==> config.mk <==
export PLATFORM = asap7
export DESIGN_NAME = hex_display_update_ctrl
export DESIGN_NICKNAME = d
export VERILOG_FILES = /design/src/rtl/hex_ctrl_pkg.sv /design/src/rtl/rr_arbiter.sv /design/src/rtl/hex_display_update_ctrl.sv
export SDC_FILE = /design/constraint.sdc
export NUM_CORES = 1
export LEC_CHECK = 0
export ABC_CLOCK_PERIOD_IN_PS = 220
export BUFFER_PORTS_ARGS = -buffer_cell BUFx2_ASAP7_75t_R
export CAP_MARGIN = 20
export CORE_UTILIZATION = 30
export CORNER = TC
export CTS_CLUSTER_DIAMETER = 5
export DETAILED_ROUTE_END_ITERATION = 10
export SYNTH_ARGS = -nofsm -noshare
export SYNTH_HDL_FRONTEND = slang
export SYNTH_SLANG_ARGS = --single-unit
==> constraint.sdc <==
# times in ps, capacitances in fF
create_clock -name clk -period 220 [get_ports clk]
set_input_delay 0 -clock clk [delete_from_list [all_inputs] [get_ports clk]]
set_output_delay 0 -clock clk [all_outputs]
set_load 1 [all_outputs]
==> src/rtl/hex_ctrl_pkg.sv <==
// Shared types, constants and helpers for the hex display update controller.
package hex_ctrl_pkg;

   localparam int unsigned DIGIT_W          = 4;
   localparam logic [3:0]  BYTEENABLE_DIGIT = 4'h1;
   localparam int unsigned ADDR_W           = 3;
   localparam int unsigned DATA_W           = 32;
   localparam int unsigned MAX_DIGITS       = 8;
   localparam int unsigned MAX_VALUE_W      = DIGIT_W * MAX_DIGITS;

   typedef enum logic [1:0] {
      IDLE  = 2'd0,
      WRITE = 2'd1,
      NEXT  = 2'd2
   } state_e;

   // One Avalon-MM write beat as presented to the display slave.
   typedef struct packed {
      logic                write;
      logic [ADDR_W-1:0]   address;
      logic [3:0]          byteenable;
      logic [DATA_W-1:0]   writedata;
   } avm_cmd_t;

   function automatic logic [DIGIT_W-1:0] nibble_at(input logic [MAX_VALUE_W-1:0] value,
                                                    input logic [ADDR_W-1:0]      k);
      return value[k*DIGIT_W +: DIGIT_W];
   endfunction

   // Command for digit k; a skipped digit keeps address/data but raises no write.
   function automatic avm_cmd_t digit_cmd(input logic [MAX_VALUE_W-1:0] value,
                                          input logic [ADDR_W-1:0]      k,
                                          input logic                   skip);
      avm_cmd_t cmd;
      cmd.write      = !skip;
      cmd.address    = k;
      cmd.byteenable = skip ? 4'h0 : BYTEENABLE_DIGIT;
      cmd.writedata  = {(DATA_W-DIGIT_W)'(0), nibble_at(value, k)};
      return cmd;
   endfunction

endpackage

==> src/rtl/rr_arbiter.sv <==
// Combinational round-robin arbiter: first asserted request at or after ptr, cyclic.
import hex_ctrl_pkg::*;

module rr_arbiter #(
   parameter int unsigned NUM_REQ = 2,
   parameter int unsigned PTR_W   = (NUM_REQ > 1) ? $clog2(NUM_REQ) : 1
) (
   input  logic [NUM_REQ-1:0] req,
   input  logic [PTR_W-1:0]   ptr,
   input  logic               en,
   output logic [NUM_REQ-1:0] grant,
   output logic [PTR_W-1:0]   idx
);

   int unsigned      cand;
   logic [PTR_W-1:0] cand_idx;
   logic             found;

   always_comb begin
      grant    = '0;
      idx      = '0;
      found    = 1'b0;
      cand     = 0;
      cand_idx = '0;
      for (int unsigned i = 0; i < NUM_REQ; i++) begin
         cand = 32'(ptr) + i;
         if (cand >= NUM_REQ) cand = cand - NUM_REQ;
         cand_idx = PTR_W'(cand);
         if (en && !found && req[cand_idx]) begin
            grant[cand_idx] = 1'b1;
            idx             = cand_idx;
            found           = 1'b1;
         end
      end
   end

endmodule

==> src/rtl/hex_display_update_ctrl.sv <==
// Round-robin Avalon-MM master pushing six-digit hex values to a display slave.
// Optional feature: define HEX_SKIP_UNCHANGED_EN to suppress writes of unchanged digits.
import hex_ctrl_pkg::*;

module hex_display_update_ctrl #(
   parameter int unsigned NUM_REQ = 2,
   parameter int unsigned DIGITS  = 6
) (
   input  logic                         clk,
   input  logic                         rst_n,
   input  logic [NUM_REQ-1:0]           req_valid_i,
   input  logic [NUM_REQ*4*DIGITS-1:0]  req_data_i,
   output logic [NUM_REQ-1:0]           req_ready_o,
   output logic [2:0]                   avm_address_o,
   output logic [3:0]                   avm_byteenable_o,
   output logic                         avm_write_o,
   output logic [31:0]                  avm_writedata_o,
   input  logic                         avm_waitrequest_i,
   output logic                         busy_o
);

   localparam int unsigned VAL_W      = DIGIT_W * DIGITS;
   localparam int unsigned PTR_W      = (NUM_REQ > 1) ? $clog2(NUM_REQ) : 1;
   localparam logic [2:0]  LAST_DIGIT = 3'(DIGITS - 1);

   state_e             state_q;
   logic [2:0]         digit_q;
   logic [VAL_W-1:0]   value_q;
   logic [PTR_W-1:0]   rr_ptr_q;
   avm_cmd_t           cmd_q;
   logic               busy_q;

   logic [NUM_REQ-1:0] grant;
   logic [PTR_W-1:0]   grant_idx;
   logic [PTR_W-1:0]   ptr_next;
   logic               accept;
   logic               done;
   logic [VAL_W-1:0]   win_data;
   logic [2:0]         next_digit;
   logic               skip_first;
   logic               skip_next;

   rr_arbiter #(
      .NUM_REQ (NUM_REQ),
      .PTR_W   (PTR_W)
   ) u_arb (
      .req   (req_valid_i),
      .ptr   (rr_ptr_q),
      .en    (state_q == IDLE),
      .grant (grant),
      .idx   (grant_idx)
   );

   assign accept      = |grant;
   assign req_ready_o = grant;
   assign next_digit  = digit_q + 3'd1;
   assign ptr_next    = (grant_idx == PTR_W'(NUM_REQ - 1)) ? '0 : grant_idx + PTR_W'(1);
   // A suppressed digit completes in its slot regardless of the slave's stall.
   assign done        = !cmd_q.write || !avm_waitrequest_i;

   // Mux the granted requester's value.
   always_comb begin
      win_data = '0;
      for (int unsigned r = 0; r < NUM_REQ; r++) begin
         if (grant[r]) win_data = req_data_i[r*VAL_W +: VAL_W];
      end
   end

`ifdef HEX_SKIP_UNCHANGED_EN
   logic [DIGITS-1:0][DIGIT_W-1:0] shadow_q;
   logic [DIGITS-1:0]              shadow_vld_q;

   assign skip_first = shadow_vld_q[0] && (shadow_q[0] == win_data[DIGIT_W-1:0]);
   assign skip_next  = shadow_vld_q[next_digit] &&
                       (shadow_q[next_digit] == nibble_at(MAX_VALUE_W'(value_q), next_digit));

   // Remember what the slave actually holds, one nibble per digit.
   always_ff @(posedge clk or negedge rst_n) begin
      if (!rst_n) begin
         shadow_q     <= '0;
         shadow_vld_q <= '0;
      end else if (state_q == WRITE && cmd_q.write && !avm_waitrequest_i) begin
         shadow_q[digit_q]     <= cmd_q.writedata[DIGIT_W-1:0];
         shadow_vld_q[digit_q] <= 1'b1;
      end
   end
`else
   assign skip_first = 1'b0;
   assign skip_next  = 1'b0;
`endif

   // Update sequencer with registered Avalon outputs.
   always_ff @(posedge clk or negedge rst_n) begin
      if (!rst_n) begin
         state_q  <= IDLE;
         digit_q  <= '0;
         value_q  <= '0;
         rr_ptr_q <= '0;
         cmd_q    <= '0;
         busy_q   <= 1'b0;
      end else begin
         case (state_q)
            IDLE: begin
               if (accept) begin
                  value_q  <= win_data;
                  digit_q  <= '0;
                  rr_ptr_q <= ptr_next;
                  cmd_q    <= digit_cmd(MAX_VALUE_W'(win_data), 3'd0, skip_first);
                  busy_q   <= 1'b1;
                  state_q  <= WRITE;
               end
            end
            WRITE: begin
               if (done) begin
                  if (digit_q == LAST_DIGIT) begin
                     cmd_q   <= '0;
                     state_q <= NEXT;
                  end else begin
                     digit_q <= next_digit;
                     cmd_q   <= digit_cmd(MAX_VALUE_W'(value_q), next_digit, skip_next);
                  end
               end
            end
            NEXT: begin
               busy_q  <= 1'b0;
               state_q <= IDLE;
            end
            default: begin
               cmd_q   <= '0;
               busy_q  <= 1'b0;
               state_q <= IDLE;
            end
         endcase
      end
   end

   assign avm_write_o      = cmd_q.write;
   assign avm_address_o    = cmd_q.address;
   assign avm_byteenable_o = cmd_q.byteenable;
   assign avm_writedata_o  = cmd_q.writedata;
   assign busy_o           = busy_q;

endmodule

==> summary.md, run 1 <==
| Metric | Value |
|---|---|
| Die area | `169 um^2` |
| Layout Nets | `552` |
| Req. time, crit path | `259 ps` |
| Most frequent cell after synthesis | `INVx1` |
| Leakage | `44.3 nW` |
| FP Rows | `40` |
| Clk Latency, worst-skew pair | `56 ps` |
| Power Density | `25400 mW/mm^2` |
| Initial Util | `30.7%` |
| Worst endpoint data arrival time | `296 ps` |
| WL M2 | `347 um` |
| CP Buf/Inv Count | `2` |
| Failing checks | `setup timing` |
| CP Class | `reg -> reg` |
| TritonCTS clock tree | `done` |
| Worst path max stage delay | `76 ps` |
| Gr usage total | `6.92%` |
| Synth cell count leaders | `INVx1 (41), BUFx2 (40), DFFASRHQNx1 (39)` |
| Final Hold Viols | `0` |
| Vias per cell | `5.65` |
| Port Buffers | `64` |
| Synth Flop Type | `DFFASRHQNx1` |
| Post-synthesis cell count | `272` |
| Via count | `3279` |
| Slew Limit Fails | `0` |
| Worst ir drop on vdd | `0.00964 V` |
| Yosys warns | `1` |
| Outcome | `finished with violations` |
| CORE AREA | `118 um^2` |
| Drc violations | `0` |
| WL final | `968 um` |
| Mapped Avg Cell Area | `0.133 um^2` |
| Synthesis-stage register bit count | `39` |
| Most Frequent Cell on Critical Path | `AO32x1` |
| Ratio of cells with drive above 1 in the final layout | `54.8%` |
| Worst Setup End Kind | `flop` |
| Routability Congestion | `0.543` |
| Initial DRC count | `64` |
| Skew final | `3.58 ps` |
| RSZ-0062 raised after global routing | `yes` |
| Async set or reset register ratio after synthesis | `100%` |
| Largest net degree at the start of global routing | `40` |
| DP HPWL | `664 um` |
| Root buffer cell | `BUFx4` |
| Post-placement cell count | `475` |
| Area growth syn-to-layout | `55.3%` |
| Worst-path clk slew | `23 ps` |
| Worst setup SP type | `flop` |
| Total power | `1.43 mW` |
| Synth area leader | `DFFASRHQNx1` |
| Minimum clock period | `258 ps` |
| Router iterations before antenna repair | `2` |
| Fmax achieved | `3880 MHz` |
| Routed Antenna Nets | `0` |
| Die H | `13.0 um` |
| Finished Layout Cells | `580` |
| Routed length on M4 | `106 um` |
| Routed M3 length | `462 um` |
| Post-synthesis sequential area ratio | `40.8%` |
| First-pass GRT wire length | `1.49 mm` |
| Syn Std Cell Area | `36.2 um^2` |
| Synth cell types | `34` |
| Max-slew headroom at the worst pin | `45.8%` |
| Slowest-stage cell, CP | `DFFASRHQNx1` |
| Worst Max-Slew Pin Slew | `173 ps` |
| Final period util | `117%` |
| Largest delay share family, worst path | `compound AO/OA/AOI/OAI gates` |
| Synth top area cells | `DFFASRHQNx1 (41%), OA211x2 (8.7%), BUFx2 (8.1%), NAND2x1 (7.5%), AOI21x1 (6.4%)` |
| CP cell instances | `BUFx3, NOR2x1, AO32x1, AO21x2, BUFx2, AO32x1` |
| Worst setup margin | `-37.7 ps` |
| Diodes inserted | `0` |
| # clock sinks | `39` |
| Io pins | `96` |
| Hold slack | `0.157 ps` |
| MaxCap Viol Count | `0` |
| Hold Path Class | `in -> reg` |
| Maximum root-to-sink buffer count | `2` |
| Average wire per standard cell | `1.67 um` |
| CTS Buf Count | `5` |
| Yosys top cell area share | `40.8%` |
| # fillers | `600` |
| Overflow after GRT | `0` |
| Critical-path maximum fanout | `5` |
| Die X-Extent | `13.0 um` |
| Final setup fails | `39` |
| Number of global-route vias before repair | `3194` |
| H-tree levels | `2` |
[through the flow]
stage	utilization [%]	area (um^2)	TNS [ps]	setup slack, ps
6_report	47.7	56.2	-972	-37.7
5_1_grt	47.7	56.2	-1237	-43.9
4_1_cts	47.3	55.7	-969	-37.8
3_5_place_dp	39.7	46.7	-907	-31.8
3_3_place_gp	39.7	46.7	-803	-31.3
2_1_floorplan	-	40.2	-594	-26.8
[final timing paths]
check,depth (start not counted),end,slack (ps),startpoint
min in group asynchronous,3,avm_writedata_o[0]$_DFFE_PN0P_,4,rst_n
max in group asynchronous,3,avm_writedata_o[3]$_DFFE_PN0P_,178,rst_n
min,4,value_q[3]$_DFFE_PN0P_,0.2,req_data_i[3]
max,6,avm_address_o[0]$_DFFE_PN0P_,-38,state_q[0]$_DFFE_PN0P_
max reg2reg,6,avm_address_o[0]$_DFFE_PN0P_,-38,state_q[0]$_DFFE_PN0P_
min reg2reg,1,value_q[6]$_DFFE_PN0P_,56,value_q[6]$_DFFE_PN0P_
[repair_timing]
| item | 4_1_cts | 5_1_grt |
|---|---|---|
| endpoints found under the hold margin | 66 | 0 |
| gates cloned | 4 | 3 |
| gates resized for setup | 23 | 2 |
| pin swaps | 19 | 9 |
| endpoints found under the setup margin | 39 | 39 |
| hold buffers | 83 | 0 |
| setup buffers | 5 | 2 |
[logic make-up (layout without fill, tap and decap cells)]
family / after synthesis / after routing / share of synthesized area [%]
other cells: 2 / 70 / 0.242
buf+inv: 90 / 247 / 16.0
simple gates: 50 / 50 / 13.2
xor+xnor: 2 / 2 / 0.886
flops: 39 / 39 / 40.8
compound gates: 89 / 92 / 28.9
[cell usage in the layout, fill, tap and decap left out, types with 3 or more instances in the layout]
cell type    synthesis  final
BUFx2               40    147
BUFx4                0      5
OR3x1                3      3
OA211x2             27     27
TIELOx1              1     31
OA22x2               6      6
AO21x1              11     10
OAI21x1              3      3
AOI21x1             20     20
BUFx12f              0      4
TIEHIx1              1     39
INVx1               41     40
AND3x1               4      4
NAND2x1             31     18
BUFx6f               5     13
BUFx3                2     33
DFFASRHQNx1         39     39
OA21x2               6      9
NOR2x1               3      3
AO32x1               8      8
OAI22x1              3      3
NAND2x2              0     13
[cell type report]
| class | instances | area (um^2) | share of cell area [%] |
|---|---|---|---|
| clock buffers | 8 | 0.933 | 1.66 |
| inverters | 42 | 1.87 | 3.32 |
| multi-input cells | 144 | 16.7 | 29.6 |
| flip-flops and latches | 39 | 14.8 | 26.3 |
| well taps | 80 | 2.33 | 4.15 |
| tie cells | 70 | 3.06 | 5.44 |
| repair buffers | 197 | 16.6 | 29.5 |
[layer usage]
layer  track usage, %  vias to the layer above  share of wire (%)
M5               2.45                        0                5.4
M2               14.9                     1746                 36
M4               2.56                       52                 11
M6                  0                        0                  0
M3               13.9                      208                 48
M1                  -                     1273                  -
M7                  0                        -                  0
[power by group]
group          switching [mW]  internal (mW)
logic                   0.374          0.479
clock network          0.0678         0.0758
registers              0.0751          0.355
[flip-flops by register name, indices dropped and copies added, names as in the netlist]
name              flops
state_q               2
avm_address_o         3
busy_o                1
rr_ptr_q              1
digit_q               3
value_q              24
avm_byteenable_o      1
avm_writedata_o       4
[tightest hold or removal path, cell delays in order]
cell and delay (ps):
BUFx2 15, BUFx2 17, AO32x1 22, AO21x1 19
No activity file was read; power rests on OpenSTA's default activity.
==> run 2: changes to the inputs <==
Settings changed: SYNTH_HIERARCHICAL set to 1, SYNTH_MINIMUM_KEEP_SIZE set to 0.
==> run 2 against run 1 <==
Net effect: the flow finishes with violations (hold timing, setup timing); via count is 0.46% higher; sequential power is 11% lower; first-iteration DRC count rose by 14%; cell count decreased by 4.0%; clock skew rose by 0.66 ps; worst hold slack got worse by 2.8 ps; clock power fell by 4%; combinational power fell by 5.3%; setup slack got worse by 20 ps; area after synthesis is 3.3% lower; total power fell by 6.9%.
==> summary.md, run 2 <==
| Metric | Value |
|---|---|
| Yosys top cell area share | `42.2%` |
| Number of global-route vias before repair | `3136` |
| Synth Flop Type | `DFFASRHQNx1` |
| Skew final | `4.24 ps` |
| Minimum clock period | `278 ps` |
| Io pins | `96` |
| Average wire per standard cell | `1.78 um` |
| Diodes inserted | `0` |
| Clk Latency, worst-skew pair | `57 ps` |
| Worst-path clk slew | `24 ps` |
| Xor/xnor cell area share of the yosys netlist | `0.458%` |
| Worst Max-Slew Pin Slew | `187 ps` |
| FF-to-FF Start | `state_q[0]$_DFFE_PN0P_` |
| Largest net degree at the start of global routing | `40` |
| Outcome | `finished with violations` |
| CP cell instances | `AND2x4, OA211x2, NOR2x2, AO22x2, AO21x2, OR4x1, NAND2x1` |
| Maximum root-to-sink buffer count | `2` |
| Initial DRC count | `73` |
| Worst reg2reg path depth | `7` |
| Hold slack | `-2.62 ps` |
| Critical-path maximum fanout | `5` |
| Worst path max stage delay | `64 ps` |
| Routed Antenna Nets | `0` |
| H-tree levels | `2` |
| First-pass GRT wire length | `1.52 mm` |
| Die X-Extent | `12.8 um` |
| Adder-cell share of the synthesized area | `0%` |
| CP Class | `reg -> reg` |
| Req. time, crit path | `259 ps` |
| Most frequent cells in the layout | `BUFx2 (141), INVx1 (41), DFFASRHQNx1 (39), TIEHIx1 (39), TIELOx1 (31)` |
| Leakage | `40.9 nW` |
| Die H | `12.8 um` |
| Final period util | `126%` |
| Largest family of logic cells by synthesized area | `compound AO/OA/AOI/OAI gates` |
| Syn Std Cell Area | `35.0 um^2` |
| Setup TNS Final | `-1766 ps` |
| Final Hold Viols | `5` |
| Post-synthesis sequential area ratio | `42.2%` |
| Worst ir drop on vdd | `0.0118 V` |
| Register Area | `14.8 um^2` |
| Async set or reset register ratio after synthesis | `100%` |
| Area growth syn-to-layout | `53.4%` |
| DP HPWL | `660 um` |
| Synth cell types | `29` |
| Mapped Avg Cell Area | `0.132 um^2` |
| FP Rows | `39` |
| Via count | `3294` |
| Gr usage total | `7.25%` |
| CTS Buf Count | `5` |
| Post-place setup slack | `-63.7 ps` |
| Root buffer cell | `BUFx4` |
| Layout Nets | `531` |
| # clock sinks | `39` |
| Finished Layout Cells | `557` |
| Post-synthesis cell count | `266` |
| Multi-input gate area | `15.2 um^2` |
| End of the worst register-to-register path | `avm_writedata_o[0]$_DFFE_PN0P_` |
| Synth area leader | `DFFASRHQNx1` |
| Synth cell count leaders | `BUFx2 (46), INVx1 (44), DFFASRHQNx1 (39)` |
| Compound-Gate Fraction of Synth Area | `30.9%` |
| Max reg flops | `24` |
| Simple-Gate Fraction of Synth Area | `9.87%` |
| Power Density | `24700 mW/mm^2` |
| Routability Congestion | `0.550` |
| Worst Setup End Kind | `flop` |
| Final setup fails | `40` |
| Hold Path Class | `in -> async` |
| FF-to-FF setup slack | `-58 ps` |
| Yosys warns | `33` |
| Total power | `1.33 mW` |
| # fillers | `586` |
| CORE AREA | `113 um^2` |
| Commonest non-fill, non-tap cell in the layout | `BUFx2` |
| Slew Limit Fails | `0` |
| Die area | `164 um^2` |
| WL final | `991 um` |
| RSZ-0062 raised after global routing | `yes` |
| Ratio of cells with drive above 1 in the final layout | `52.6%` |
| Vias per cell | `5.91` |
| Initial Util | `30.9%` |
| Synth top area cells | `DFFASRHQNx1 (42%), AO32x1 (10%), BUFx2 (9.6%), AO22x1 (9.4%), INVx1 (5.5%)` |
| Slowest-stage cell, CP | `DFFASRHQNx1` |
| Reg with most FFs | `value_q` |
| MaxCap Viol Count | `0` |
| TritonCTS clock tree | `done` |
| Worst setup margin | `-57.6 ps` |
| Drc violations | `0` |
| Router iterations before antenna repair | `4` |
| Synthesis-stage register bit count | `39` |
| Most frequent cell after synthesis | `BUFx2` |
| Failing checks | `hold timing, setup timing` |
| Max-slew headroom at the worst pin | `41.6%` |
| Fmax achieved | `3600 MHz` |
| Port Buffers | `64` |
| Post-placement cell count | `458` |
| Overflow after GRT | `0` |
| Worst setup SP type | `flop` |
| Worst endpoint data arrival time | `317 ps` |
==> run 2: cell types whose count changed after synthesis, sizes merged, moves of 2 or more <==
cell,before,now
AND2,5,7
AND3,5,3
AND4,0,2
AO21,11,15
AO22,0,25
AO32,8,30
AOI21,20,1
BUF,48,50
INV,42,44
NAND2,31,14
NOR2,3,7
OA211,27,5
OA22,6,0
==> run 2: layer usage <==
metal	wire (um)	track usage [%]	part of all wire, %	vias to the layer above
M6	0	0	0	0
M3	487	14.7	49	234
M1	-	-	-	1261
M4	118	2.91	12	58
M7	0	0	0	-
M2	338	15.4	34	1741
M5	46	2.48	4.6	0
==> run 2: how the worst max path moves through the flow <==
stage                                start                             end  slack (ps)  depth (start not counted)
CTS                 state_q[1]$_DFFE_PN0P_  avm_writedata_o[2]$_DFFE_PN0P_         -56                          8
global route        state_q[0]$_DFFE_PN0P_  avm_writedata_o[2]$_DFFE_PN0P_         -61                          8
floorplan           state_q[0]$_DFFE_PN0P_  avm_writedata_o[0]$_DFFE_PN0P_        -102                         10
global placement    state_q[1]$_DFFE_PN0P_          digit_q[2]$_DFFE_PN0P_         -61                          8
finish              state_q[0]$_DFFE_PN0P_  avm_writedata_o[0]$_DFFE_PN0P_         -58                          7
detailed placement  state_q[1]$_DFFE_PN0P_          digit_q[2]$_DFFE_PN0P_         -64                          8
==> run 2: layout make-up <==
| class | instances | area share, % |
|---|---|---|
| clock inverters | 1 | 0.163 |
| multi-input cells | 131 | 28.4 |
| clock buffers | 7 | 1.47 |
| flip-flops and latches | 39 | 27.5 |
| tie cells | 70 | 5.70 |
| inverters | 44 | 3.66 |
| well taps | 78 | 4.23 |
| repair buffers | 187 | 28.9 |
==> run 2: per-stage QoR <==
stage / util, % / instance area (um^2) / hold WS (ps)
2_1_floorplan: - / 38.6 / -21.2
3_3_place_gp: 39.3 / 44.4 / 36.6
3_5_place_dp: 39.3 / 44.4 / 37.8
4_1_cts: 46.5 / 52.6 / 0.0659
5_1_grt: 47.5 / 53.7 / 0.0932
6_report: 47.5 / 53.7 / -2.62
==> run 2: logic make-up (layout without fill, tap and decap cells) <==
| logic type | Yosys count | count (layout) |
|---|---|---|
| buffers and inverters | 94 | 239 |
| AOI/OAI and AO/OA | 92 | 92 |
| DFF | 39 | 39 |
| and+or+nand+nor | 38 | 38 |
| other | 2 | 70 |
| xor gates and xnor gates | 1 | 1 |
==> run 2: critical path, delay by kind of cell, from the launching register on <==
kind	cells	cell delay (ps)
simple gates	4	94
compound gates	3	102
flops	1	64
==> run 2: power breakdown <==
part           leakage (nW)  internal, mW  switching [mW]
clock network          1.07        0.0668          0.0716
logic                  33.3         0.446           0.363
registers              6.56         0.328          0.0527
total                  40.9         0.841           0.487
==> run 2: repair_timing <==
action | 4_1_cts | 5_1_grt
resized for setup | 45 | 11
endpoints found under the hold margin | 64 | 6
pin swaps | 27 | 18
gates cloned | 5 | 1
hold buffers | 70 | 6
endpoints found under the setup margin | 40 | 41
setup buffers | 5 | 4
==> run 3: changes to the inputs <==
Settings changed: MAX_ROUTING_LAYER set to M5.
==> run 3 against run 2 <==
Net effect: sequential power about the same; largest power group unchanged; via count is 4.3% lower; cell count decreased by 4.7%; the run still ends with hold timing, setup timing unresolved; largest cell class is now multi-input combinational cells; core utilization fell by 2.2 points; global-route usage grew 2.0 points; non-clock buffer count down 26.
==> summary.md, run 3 (same netlist as run 2, synthesis figures left out) <==
| Metric | Value |
|---|---|
| Outcome | `finished with violations` |
| Failing checks | `hold timing, setup timing` |
| WL final | `956 um` |
| Largest delay share family, worst path | `compound AO/OA/AOI/OAI gates` |
| CORE AREA | `113 um^2` |
| # clock sinks | `39` |
| DP HPWL | `658 um` |
| Routed Antenna Nets | `0` |
| Crit. Startpoint | `state_q[0]$_DFFE_PN0P_` |
| Die X-Extent | `12.8 um` |
| Total power | `1.28 mW` |
| Initial DRC count | `68` |
| Sequential share of power | `29.6%` |
| Most frequent cells in the layout | `BUFx2 (123), INVx1 (42), DFFASRHQNx1 (39), TIEHIx1 (39), TIELOx1 (31)` |
| TritonCTS clock tree | `done` |
| Largest net degree at the start of global routing | `40` |
| Worst reg2reg path depth | `7` |
| Slowest-stage cell, CP | `DFFASRHQNx1` |
| MaxCap Viol Count | `0` |
| Hold slack | `-0.608 ps` |
| Clock power frac | `10.8%` |
| Max reg flops | `24` |
| Fmax achieved | `3570 MHz` |
| Number of global-route vias before repair | `3114` |
| Total stage count of the critical path | `7` |
| FF-to-FF setup slack | `-60 ps` |
| RSZ-0062 raised after global routing | `yes` |
| Gate power share | `59.6%` |
| Layout Nets | `505` |
| Slew Limit Fails | `0` |
| Critical-path maximum fanout | `5` |
| Ratio of cells with drive above 1 in the final layout | `45.0%` |
| Post-place setup slack | `-62.9 ps` |
| Power Density | `25000 mW/mm^2` |
| H-tree levels | `2` |
| Overflow after GRT | `0` |
| Average wire per standard cell | `1.80 um` |
| Die area | `164 um^2` |
| Maximum root-to-sink buffer count | `2` |
| Worst setup SP type | `flop` |
| Switching Power | `0.475 mW` |
| Gr usage total | `9.28%` |
| Diodes inserted | `0` |
| Die H | `12.8 um` |
| Initial Util | `30.9%` |
| Final Hold Viols | `3` |
| Reg with most FFs | `value_q` |
| Root buffer cell | `BUFx4` |
| Top Metal Used | `M5` |
| Hold Path Class | `in -> async` |
| Worst-path clk slew | `23 ps` |
| Leakage | `37.2 nW` |
| Via count | `3151` |
| Routability Congestion | `0.587` |
| Routed M3 length | `471 um` |
| Setup TNS Final | `-1801 ps` |
| Router iterations before antenna repair | `4` |
| End of the worst register-to-register path | `avm_writedata_o[0]$_DFFE_PN0P_` |
| Sw frac | `37.1%` |
| Final period util | `127%` |
| CP endpoint | `avm_writedata_o[0]$_DFFE_PN0P_` |
| FF-to-FF Start | `state_q[0]$_DFFE_PN0P_` |
| FP Rows | `39` |
| Drc violations | `0` |
| Worst setup margin | `-60.1 ps` |
| Skew final | `3.78 ps` |
| Minimum clock period | `280 ps` |
| Routed length on M4 | `103 um` |
| Post-placement cell count | `454` |
| Worst Max-Slew Pin Slew | `173 ps` |
| Clk Latency, worst-skew pair | `57 ps` |
| Pint | `0.805 mW` |
| Final setup fails | `40` |
| Area growth syn-to-layout | `46.2%` |
| WL M2 | `337 um` |
| First-pass GRT wire length | `1.49 mm` |
| Commonest non-fill, non-tap cell in the layout | `BUFx2` |
| Vias per cell | `5.93` |
| Worst endpoint data arrival time | `319 ps` |
| Port Buffers | `64` |
| CTS Buf Count | `5` |
| Max-slew headroom at the worst pin | `45.8%` |
| Worst Setup End Kind | `flop` |
| Worst ir drop on vdd | `0.0112 V` |
| CP Class | `reg -> reg` |
| Req. time, crit path | `259 ps` |
| Io pins | `96` |
| CP cell instances | `AND2x4, OA211x2, NOR2x2, AO22x2, AO21x2, OR4x1, NAND2x1` |
| Finished Layout Cells | `531` |
| CP Buf/Inv Count | `0` |
| Worst path max stage delay | `65 ps` |
run 3: cell count changes in the layout (fill, tap and decap cells not counted):
cell / before / now
BUFx2: 141 / 123
AO22x2: 24 / 5
NAND2x2: 2 / 0
INVx1: 41 / 42
BUFx3: 29 / 23
INVx2: 3 / 1
BUFx4: 7 / 6
INVx4: 1 / 2
AO22x1: 1 / 20
NAND2x1: 12 / 14
BUFx6f: 14 / 11
BUFx4f: 0 / 2
run 3: power by group through the flow:
stage               registers (mW)  clock network [mW]  logic [mW]
finish                       0.379               0.138       0.763
global route                 0.385               0.145       0.801
CTS                          0.380               0.139       0.736
detailed placement           0.386                   0       0.663
global placement             0.385                   0       0.657
floorplan                    0.377                   0       0.526
run 3: timing repair:
action,4_1_cts,5_1_grt
setup buffers,7,0
hold endpoints to repair,65,1
pin swaps,4,1
hold buffers,55,1
gates cloned,4,2
setup endpoints to repair,40,41
resized for setup,18,10
run 3: stage by stage:
| step | cell area [um^2] | util (%) | hold slack (ps) |
|---|---|---|---|
| global placement | 44.1 | 39.0 | 36.7 |
| floorplan | 38.6 | - | -21.2 |
| CTS | 50.6 | 44.7 | 0.0971 |
| finish | 51.2 | 45.2 | -0.608 |
| detailed placement | 44.1 | 39.0 | 37.4 |
| global route | 51.2 | 45.2 | 0.143 |
run 3: cell type report:
type,count,area [um^2]
Clock buffer,7,0.787
Multi-Input combinational cell,131,14.8
Inverter,44,1.98
Sequential cell,39,14.8
Tie cell,70,3.06
Timing Repair Buffer,161,13.4
Tap cell,78,2.27
Clock inverter,1,0.0875
Fill cell,595,62.0
run 3: metal layers:
layer  track usage (%)  vias up
M7                   -        -
M6                   -        0
M5                2.31        0
M4                2.70       60
M3                14.6      214
M2                15.2     1668
M1                   -     1209
run 3: worst reg2reg max path, delay by kind of cell, from the launching register on:
kind | cells | stage delay [ps]
and+or+nand+nor | 4 | 95
DFF | 1 | 65
AOI/OAI and AO/OA | 3 | 103
run 3: how the worst min path moves through the flow:
stage                     slack (ps)  cells past startpoint            from                              end
final                           -0.6                      3           rst_n  avm_byteenable_o[0]$_DFFE_PN0P_
after floorplan                  -21                      0           rst_n     avm_address_o[0]$_DFFE_PN0P_
after detailed placement          37                      1           rst_n               busy_o$_DFFE_PN0P_
after global routing             0.1                      4  req_data_i[39]          value_q[15]$_DFFE_PN0P_
after global placement            37                      1           rst_n               busy_o$_DFFE_PN0P_
after CTS                        0.1                      4  req_data_i[21]          value_q[21]$_DFFE_PN0P_
